## src/rtl/integer_alu.sv

```systemverilog
// Register-mapped integer ALU: ADD/SUB complete in one calculation cycle,
// MUL (shift-add) and DIV (restoring) iterate one operand bit per cycle.
module integer_alu #(
    parameter int UNIT_ID = 3,
    parameter int OPW     = 32
) (
    input  logic         Clk,
    input  logic         Reset,
    input  logic [15:0]  address,
    input  logic         nRead,
    input  logic         nWrite,
    input  logic [255:0] ExeDataOut,
    output logic [255:0] IntDataOut,
    output logic         IntErr
);
    localparam int         CW     = $clog2(OPW + 1);
    localparam logic [7:0] OP_ADD = 8'h10;
    localparam logic [7:0] OP_SUB = 8'h11;
    localparam logic [7:0] OP_MUL = 8'h12;
    localparam logic [7:0] OP_DIV = 8'h13;

    typedef enum logic [1:0] {IDLE, CALC, FINISH} state_t;

    state_t           state_q, state_d;
    logic [255:0]     src1_q, src1_d, src2_q, src2_d, result_q, result_d;
    logic [7:0]       status_in_q, status_in_d;
    logic             status_out_q, status_out_d;
    logic             int_err_q, int_err_d;
    logic [OPW-1:0]   work_a_q, work_a_d;
    logic [2*OPW-1:0] work_p_q, work_p_d;
    logic [CW-1:0]    count_q, count_d;

    logic             unit_sel, wr_en, rd_en;
    logic [4:0]       idx_hit;

    assign unit_sel = (address[15:12] == UNIT_ID[3:0]);
    assign wr_en    = unit_sel && !nWrite;
    assign rd_en    = unit_sel && !nRead;

    for (genvar gi = 0; gi < 5; gi++) begin : g_idx
        assign idx_hit[gi] = (address[11:0] == 12'(gi));
    end

    always_comb begin
        IntDataOut = '0;
        if (rd_en) begin
            if (idx_hit[0]) IntDataOut = src1_q;
            if (idx_hit[1]) IntDataOut = src2_q;
            if (idx_hit[2]) IntDataOut = result_q;
            if (idx_hit[3]) IntDataOut = {248'b0, status_in_q};
            if (idx_hit[4]) IntDataOut = {255'b0, status_out_q};
        end
    end

    assign IntErr = int_err_q;

    // Datapath for one calculation step; work_p holds {hi, lo} for MUL and {rem, quo} for DIV.
    logic [OPW:0] sum_ext, diff_ext, mul_sum, div_shift, div_trial;
    always_comb begin
        sum_ext   = {1'b0, work_a_q} + {1'b0, work_p_q[OPW-1:0]};
        diff_ext  = {1'b0, work_a_q} - {1'b0, work_p_q[OPW-1:0]};
        mul_sum   = {1'b0, work_p_q[2*OPW-1:OPW]} + (work_p_q[0] ? {1'b0, work_a_q} : '0);
        div_shift = work_p_q[2*OPW-1:OPW-1];
        div_trial = div_shift - {1'b0, work_a_q};
    end

    always_comb begin
        state_d      = state_q;
        src1_d       = src1_q;
        src2_d       = src2_q;
        result_d     = result_q;
        status_in_d  = status_in_q;
        status_out_d = status_out_q;
        int_err_d    = int_err_q;
        work_a_d     = work_a_q;
        work_p_d     = work_p_q;
        count_d      = count_q;
        case (state_q)
            IDLE: begin
                if (wr_en && idx_hit[0]) src1_d = ExeDataOut;
                if (wr_en && idx_hit[1]) src2_d = ExeDataOut;
                if (wr_en && idx_hit[3]) begin
                    status_in_d  = ExeDataOut[7:0];
                    status_out_d = 1'b0;
                    int_err_d    = 1'b0;
                    count_d      = '0;
                    state_d      = CALC;
                    // DIV keeps the divisor in work_a and the dividend in the low half of work_p.
                    if (ExeDataOut[7:0] == OP_DIV) begin
                        work_a_d = src2_q[OPW-1:0];
                        work_p_d = {{OPW{1'b0}}, src1_q[OPW-1:0]};
                    end else begin
                        work_a_d = src1_q[OPW-1:0];
                        work_p_d = {{OPW{1'b0}}, src2_q[OPW-1:0]};
                    end
                end
            end
            CALC: begin
                case (status_in_q)
                    OP_ADD: begin
                        work_p_d = {{(OPW-1){1'b0}}, sum_ext};
                        state_d  = FINISH;
                    end
                    OP_SUB: begin
                        work_p_d = {{(OPW-1){1'b0}}, diff_ext};
                        state_d  = FINISH;
                    end
                    OP_MUL, OP_DIV: begin
                        if (count_q == OPW[CW-1:0]) begin
                            state_d = FINISH;
                        end else begin
                            count_d = count_q + CW'(1);
                            if (status_in_q == OP_MUL)
                                work_p_d = {mul_sum, work_p_q[OPW-1:1]};
                            else
                                work_p_d = {div_trial[OPW] ? div_shift[OPW-1:0] : div_trial[OPW-1:0],
                                            work_p_q[OPW-2:0], ~div_trial[OPW]};
                        end
                    end
                    default: begin
                        work_p_d = '0;
                        state_d  = FINISH;
                    end
                endcase
            end
            FINISH: begin
                result_d     = {{(256-2*OPW){1'b0}}, work_p_q};
                status_out_d = 1'b1;
                int_err_d    = !(status_in_q inside {OP_ADD, OP_SUB, OP_MUL, OP_DIV}) ||
                               (status_in_q == OP_DIV && work_a_q == '0);
                state_d      = IDLE;
            end
            default: state_d = IDLE;
        endcase
    end

    always_ff @(posedge Clk) begin
        if (Reset) begin
            state_q      <= IDLE;
            src1_q       <= '0;
            src2_q       <= '0;
            result_q     <= '0;
            status_in_q  <= '0;
            status_out_q <= 1'b0;
            int_err_q    <= 1'b0;
            work_a_q     <= '0;
            work_p_q     <= '0;
            count_q      <= '0;
        end else begin
            state_q      <= state_d;
            src1_q       <= src1_d;
            src2_q       <= src2_d;
            result_q     <= result_d;
            status_in_q  <= status_in_d;
            status_out_q <= status_out_d;
            int_err_q    <= int_err_d;
            work_a_q     <= work_a_d;
            work_p_q     <= work_p_d;
            count_q      <= count_d;
        end
    end
endmodule

```

## config.mk

```make
export PLATFORM = asap7
export DESIGN_NAME = integer_alu
export DESIGN_NICKNAME = d
export VERILOG_FILES = /design/src/rtl/integer_alu.sv
export SDC_FILE = /design/constraint.sdc
export NUM_CORES = 2
export LEC_CHECK = 0
export ABC_AREA = 1
export BUFFER_PORTS_ARGS = -buffer_cell BUFx2_ASAP7_75t_R
export CORE_MARGIN = 1
export CORE_UTILIZATION = 60
export CORNER = TC
export DETAILED_ROUTE_END_ITERATION = 10
export PLACE_DENSITY = 0.95
export SKIP_CTS_REPAIR_TIMING = 1
export SYNTH_ARGS = -nofsm -noshare
export SYNTH_HDL_FRONTEND = slang
export SYNTH_SLANG_ARGS = --single-unit
```

## constraint.sdc

```tcl
# times in ps, capacitances in fF
create_clock -name Clk -period 660 [get_ports Clk]
set_input_delay 66 -clock Clk [delete_from_list [all_inputs] [get_ports Clk]]
set_output_delay 66 -clock Clk [all_outputs]
set_load 2 [all_outputs]
```

== Word level (Yosys, flattened, before mapping) ==
Index checks and enable logic that the tools add are counted.

* $add $sub $neg: 5
* Equality and inequality tests: 18
* Muxes and demuxes: 26
* Bitwise logic cells: 1
* Reduce and logical (&&, ||, !) cells: 24

{| class="wikitable"
|+ Operators with widths
! operator !! count
|-
| 256-bit 2-to-1 mux || 6
|-
| 64-bit 2-to-1 mux || 3
|-
| 64-bit case mux with 3 select lines || 1
|-
| 32-bit 2-to-1 mux || 4
|-
| 64-bit case mux with 2 select lines || 1
|-
| 32-bit by 32-bit adder with 33-bit output || 2
|-
| 8-bit by 5-bit == test with 1-bit output, second input constant || 5
|-
| 32-bit by 32-bit subtractor with 33-bit output || 1
|-
| 33-bit by 32-bit subtractor with 33-bit output || 1
|-
| 32-bit zero test || 1
|-
| 12-bit by 2-bit == test with 1-bit output, second input constant || 2
|-
| 6-bit 2-to-1 mux || 3
|-
| 12-bit by 1-bit == test with 1-bit output, second input constant || 1
|-
| 12-bit by 3-bit == test with 1-bit output, second input constant || 1
|-
| 12-bit zero test || 1
|-
| 6-bit case mux with 2 select lines || 1
|-
| 2-bit AND reduction || 5
|-
| 6-bit by 1-bit adder with 6-bit output, second input constant || 1
|-
| 6-bit == test, second input constant || 1
|-
| 1-bit logical AND || 6
|-
| 2-bit 2-to-1 mux || 3
|-
| 2-bit inequality test, second input constant || 3
|-
| 3-bit inequality test, second input constant || 2
|-
| 4-bit by 2-bit == test with 1-bit output, second input constant || 1
|-
| 14 further kinds || 18
|}

* Flip-flop bits (word level): 690
* Input port bits: 276
* Output and inout port bits: 257
* Word-level logic and storage cells: 84

== Longest topological paths before layout ==
* Depth in word-level cells: 7
* Depth in mapped cells: 20
* Mapped depth without buffers: 19

== Worst setup path before layout ==
No wires, ideal clock.

* Path kind: flip-flop to flip-flop
* From: register work_p_q[31]
* To: register work_p_q[47]
* Setup time: 21.5 ps
* Arrival: 463.5 ps
* Setup slack: 175.0 ps
* Stages on the path, launching flop included: 18
* Path buffers: 1
* Cells stage by stage: DFFHQNx1 > INVx1 > NOR2x1 > FAx1 > INVx1 > AOI22x1 > AO21x1 > AO21x1 > AO21x1 > AOI21x1 > OAI21x1 > AOI21x1 > XOR2x2 > BUFx2 > NOR2x1 > AO21x1 > AO21x1 > AOI21x1

* Cells in the longest elaborated chain, start to end: 6

{| class="wikitable"
|+ Ends and longest elaborated chain
! element !! line !! RTL
|-
| start: declaration || 30 || <nowiki>logic [2*OPW-1:0] work_p_q, work_p_d;</nowiki>
|-
| start signal: assignment || 158 || <nowiki>work_p_q <= work_p_d;</nowiki>
|-
| 33-bit by 32-bit subtractor with 33-bit output || 64 || <nowiki>div_trial = div_shift - {1'b0, work_a_q};</nowiki>
|-
| 32-bit 2-to-1 mux || 116 || <nowiki>work_p_d = {div_trial[OPW] ? div_shift[OPW-1:0] : div_trial[OPW-1:0],</nowiki>
|-
| 64-bit 2-to-1 mux || 113 || <nowiki>if (status_in_q == OP_MUL)</nowiki>
|-
| 64-bit 2-to-1 mux || 109 || <nowiki>if (count_q == OPW[CW-1:0]) begin</nowiki>
|-
| 64-bit case mux with 3 select lines || 99 || <nowiki>case (status_in_q)</nowiki>
|-
| 64-bit case mux with 2 select lines || 78 || <nowiki>case (state_q)</nowiki>
|}

No other way between the ends. The select of a mux whose other input is x is not followed.
A chain may end at the register's enable or synchronous reset.

== Worst setup path after layout ==
* From: input address[9]
* To: output IntDataOut[71]

* Cells in the longest elaborated chain, start to end: 7

{| class="wikitable"
|+ Ends and longest elaborated chain
! element !! line !! RTL
|-
| start: declaration || 9 || <nowiki>input logic [15:0] address,</nowiki>
|-
| 12-bit zero test || 41 || <nowiki>assign idx_hit[gi] = (address[11:0] == 12'(gi));</nowiki>
|-
| 256-bit 2-to-1 mux || 47 || <nowiki>if (idx_hit[0]) IntDataOut = src1_q;</nowiki>
|-
| 256-bit 2-to-1 mux || 48 || <nowiki>if (idx_hit[1]) IntDataOut = src2_q;</nowiki>
|-
| 256-bit 2-to-1 mux || 49 || <nowiki>if (idx_hit[2]) IntDataOut = result_q;</nowiki>
|-
| 256-bit 2-to-1 mux || 50 || <nowiki>if (idx_hit[3]) IntDataOut = {248'b0, status_in_q};</nowiki>
|-
| 256-bit 2-to-1 mux * || 51 || <nowiki>if (idx_hit[4]) IntDataOut = {255'b0, status_out_q};</nowiki>
|-
| 256-bit 2-to-1 mux * || 46 || <nowiki>if (rd_en) begin</nowiki>
|-
| end: declaration || 13 || <nowiki>output logic [255:0] IntDataOut,</nowiki>
|}

Mark *: on every way between the ends. The rest lies on a longest branch, timed or not.

==> impl_metrics.json <==
{
  "clk_latency_ps": 104,
  "outcome": "finished, violations left",
  "worstSetupPathType": "input port to primary output",
  "drcViolationCount": 0,
  "r2r_start": "status_in_q[0]",
  "rsz0062_at_grt": "no",
  "drtIter0Drc": 1881,
  "endpoint_kind": "primary output",
  "die_y_um": 35.1,
  "p_switching_uw": 550,
  "timing.final.crit_share": 0.904,
  "io_buffers": 532,
  "worst_hold_slack_ps": 9.25,
  "numCtsBuffers": 39,
  "crit_buf_inv": 4,
  "final_cell_mix": "INVx1 (1079), NAND2x1 (806), BUFx2 (789)",
  "start_util": 0.605,
  "hp-class": "input port to register",
  "synth_xor_area_frac": 0.0261,
  "nets": 6610,
  "skew_ps": 11.0,
  "synth_cell_types": 41,
  "antenna_left": 0,
  "hold_viol": 0,
  "crit_slowest_cell": "AND2x2",
  "cellLeakagePower_nw": 774,
  "dp_slack_ps": 88.8,
  "place_area_um2": 684,
  "fin_area_um2": 722,
  "clockPowerShare": 0.435,
  "synth-compound-area-share": 0.314,
  "cts_tree": "built",
  "clkTransAtPathRegs_ps": 21,
  "synth-simple-area-share": 0.232,
  "final.min_clock_period_ps": 596,
  "fmax_ghz": 1.68,
  "detailed_place_hpwl_um": 12800,
  "worstPathRequired_ps": 594,
  "mostFrequentLayoutCell": "INVx1",
  "netlist_area_um2": 659,
  "grt-ovfl-total": 0,
  "yosys_warnings": 1,
  "tns_ps": 0,
  "crit_top_cell": "NOR2x1",
  "arrival_ps": 530,
  "io-pin-count": 533,
  "max_cap_viol_count": 0,
  "viasPerCell": 8.45,
  "reg2reg_slack_ps": 70,
  "synth_comb_area_leader": "compound AO/OA/AOI/OAI gates",
  "p_int_mw": 1.86,
  "dr_total_vias": 56300,
  "clock_path_buffers": 3,
  "synth-seq-cells": 690,
  "h-tree-depth": 2,
  "diodes": 0,
  "area_delta_synth_final_pct": 9.56,
  "power_frac_comb": 0.051,
  "irDropWorstVdd_mv": 2.65,
  "setup_viol": 0,
  "synth_fa_ha_area_frac": 0.00164,
  "cpLargestDelayFamily": "simple AND/OR/NAND/NOR gates",
  "rows": 122,
  "relSlewSlack": -0.111,
  "dieWidth_um": 35.1,
  "routabilityCongestion": 0.667,
  "grt_max_degree": 167,
  "cts.sinks": 690,
  "seq_area_frac_synth": 0.305,
  "synth.avg_cell_area_um2": 0.113,
  "wl_m2_um": 5270,
  "wl_m3_um": 8950,
  "cp_max_fo": 116,
  "seqPwrFrac": 0.514,
  "powerDensity_nw_per_um2": 3330,
  "synth-async-reset-ratio": 0,
  "violations": "slew limit",
  "routedWlPerCell_um": 2.80,
  "startpoint": "address[9]",
  "fillers": 4333,
  "grt_pass1_wl_um": 26000,
  "swShare": 0.229,
  "wl_um": 18600,
  "syn_inst": 5856,
  "drive_gt1_frac": 0.343,
  "wl_m4_um": 3480,
  "grt_usage": 0.165,
  "synth_ff_type": "DFFHQNx1",
  "multi_input_area_um2": 379,
  "worst_pin_slew_ps": 356,
  "dieArea_um2": 1240,
  "synth.net_count": 6136,
  "layout_setup_ws_ps": 63.5,
  "cp-start-kind": "input port",
  "worstHoldStart": "ExeDataOut[220]",
  "slowest_delay_ps": 79,
  "regArea_um2": 201,
  "clock-root-buffer": "BUFx8",
  "total_power_mw": 2.41,
  "first_pass_iters": 6,
  "slew_violations": 51,
  "grt_pass1_vias": 47500,
  "crit_chain": "BUFx2 -> OR4x1 -> NOR2x1 -> AND4x1 -> NOR2x1 -> INVx1 -> NOR2x1 -> BUFx10 -> AND2x2 -> BUFx2",
  "core_area_um2": 1090
}
==> worst register-to-register path, stage by stage, from the launching register on <==
cell and delay [ps]:
DFFHQNx1 67, INVx2 22, NAND2x2 17, NOR2x2 24, NAND2x2 80, OAI21x1 66
AOI21x1 30, INVx1 21, AOI21x1 28, NOR2x2 29, INVx1 17, NOR2x1 27
NAND2x1 33, NOR2x1 25, INVx1 16, AOI21x1 12, OAI21x1 15, AOI21x1 18
OAI21x1 21, AOI21x1 11
==> sequential cells by signal (all words and copies together) (netlist names) <==
signal        flops
src1_q          256
src2_q          256
result_q         64
work_p_q         64
work_a_q         32
status_in_q       8
count_q           6
state_q           2
IntErr            1
status_out_q      1
==> power groups by stage <==
stage               registers (mW)  clock network [mW]  logic, mW
finish                        1.24                1.05      0.123
global route                  1.23                1.07      0.127
CTS                           1.24                1.04     0.0914
detailed placement            1.28                   0     0.0910
global placement              1.28                   0     0.0903
floorplan                     1.28                   0     0.0523
==> per-layer routing <==
metal  vias up  GRT usage  share of wire
M4         807     0.0785           0.19
M1       20200          -              -
M5          38     0.0469          0.048
M7           -          0        0.00021
M3        6262      0.324           0.48
M6          12    0.00312         0.0021
M2       29000      0.357           0.28
==> cell usage after synthesis, types with 61 or more instances <==
| cell type | count | area, µm² |
|---|---|---|
| OA21x2 | 234 | 23.9 |
| AND2x2 | 317 | 27.7 |
| DFFHQNx1 | 690 | 201 |
| BUFx2 | 403 | 29.4 |
| INVx1 | 1085 | 47.5 |
| XOR2x2 | 61 | 9.78 |
| NAND2x1 | 806 | 70.5 |
| AO21x1 | 306 | 26.8 |
| NOR2x1 | 354 | 31.0 |
| AO32x1 | 264 | 30.8 |
| AOI21x1 | 287 | 33.5 |
| OAI21x1 | 180 | 21.0 |
| OA211x2 | 544 | 63.5 |
==> final cells by class <==
cell class	instances	area share
multi-input cells	3651	0.524
flip-flops and latches	690	0.279
well taps	306	0.0124
clock buffers	56	0.0236
repair buffers	853	0.0912
inverters	1095	0.0668
clock inverters	13	0.00319
==> worst paths after layout <==
kind / end / depth (start not counted)
max reg2reg: work_p_q[28] / 19
max: IntDataOut[71] / 10
min: src2_q[220] / 3
min reg2reg: result_q[27] / 1
==> kinds of logic (layout without fill, tap and decap cells) <==
group                    after synthesis  count (layout)
AO/OA/AOI/OAI                       1861            1861
XOR/XNOR                             107             107
adder cells (fa/ha/maj)                6               6
buffers and inverters               1515            2017
flip-flops                           690             690
AND/OR/NAND/NOR                     1677            1677
==> per-stage QoR <==
stage	utilization	std cells
6_report	0.662	6664
5_1_grt	0.662	6664
4_1_cts	0.645	6407
3_5_place_dp	0.627	6338
3_3_place_gp	0.627	6338
2_1_floorplan	-	5856
Note: power is estimated with default switching activity, not from simulation.
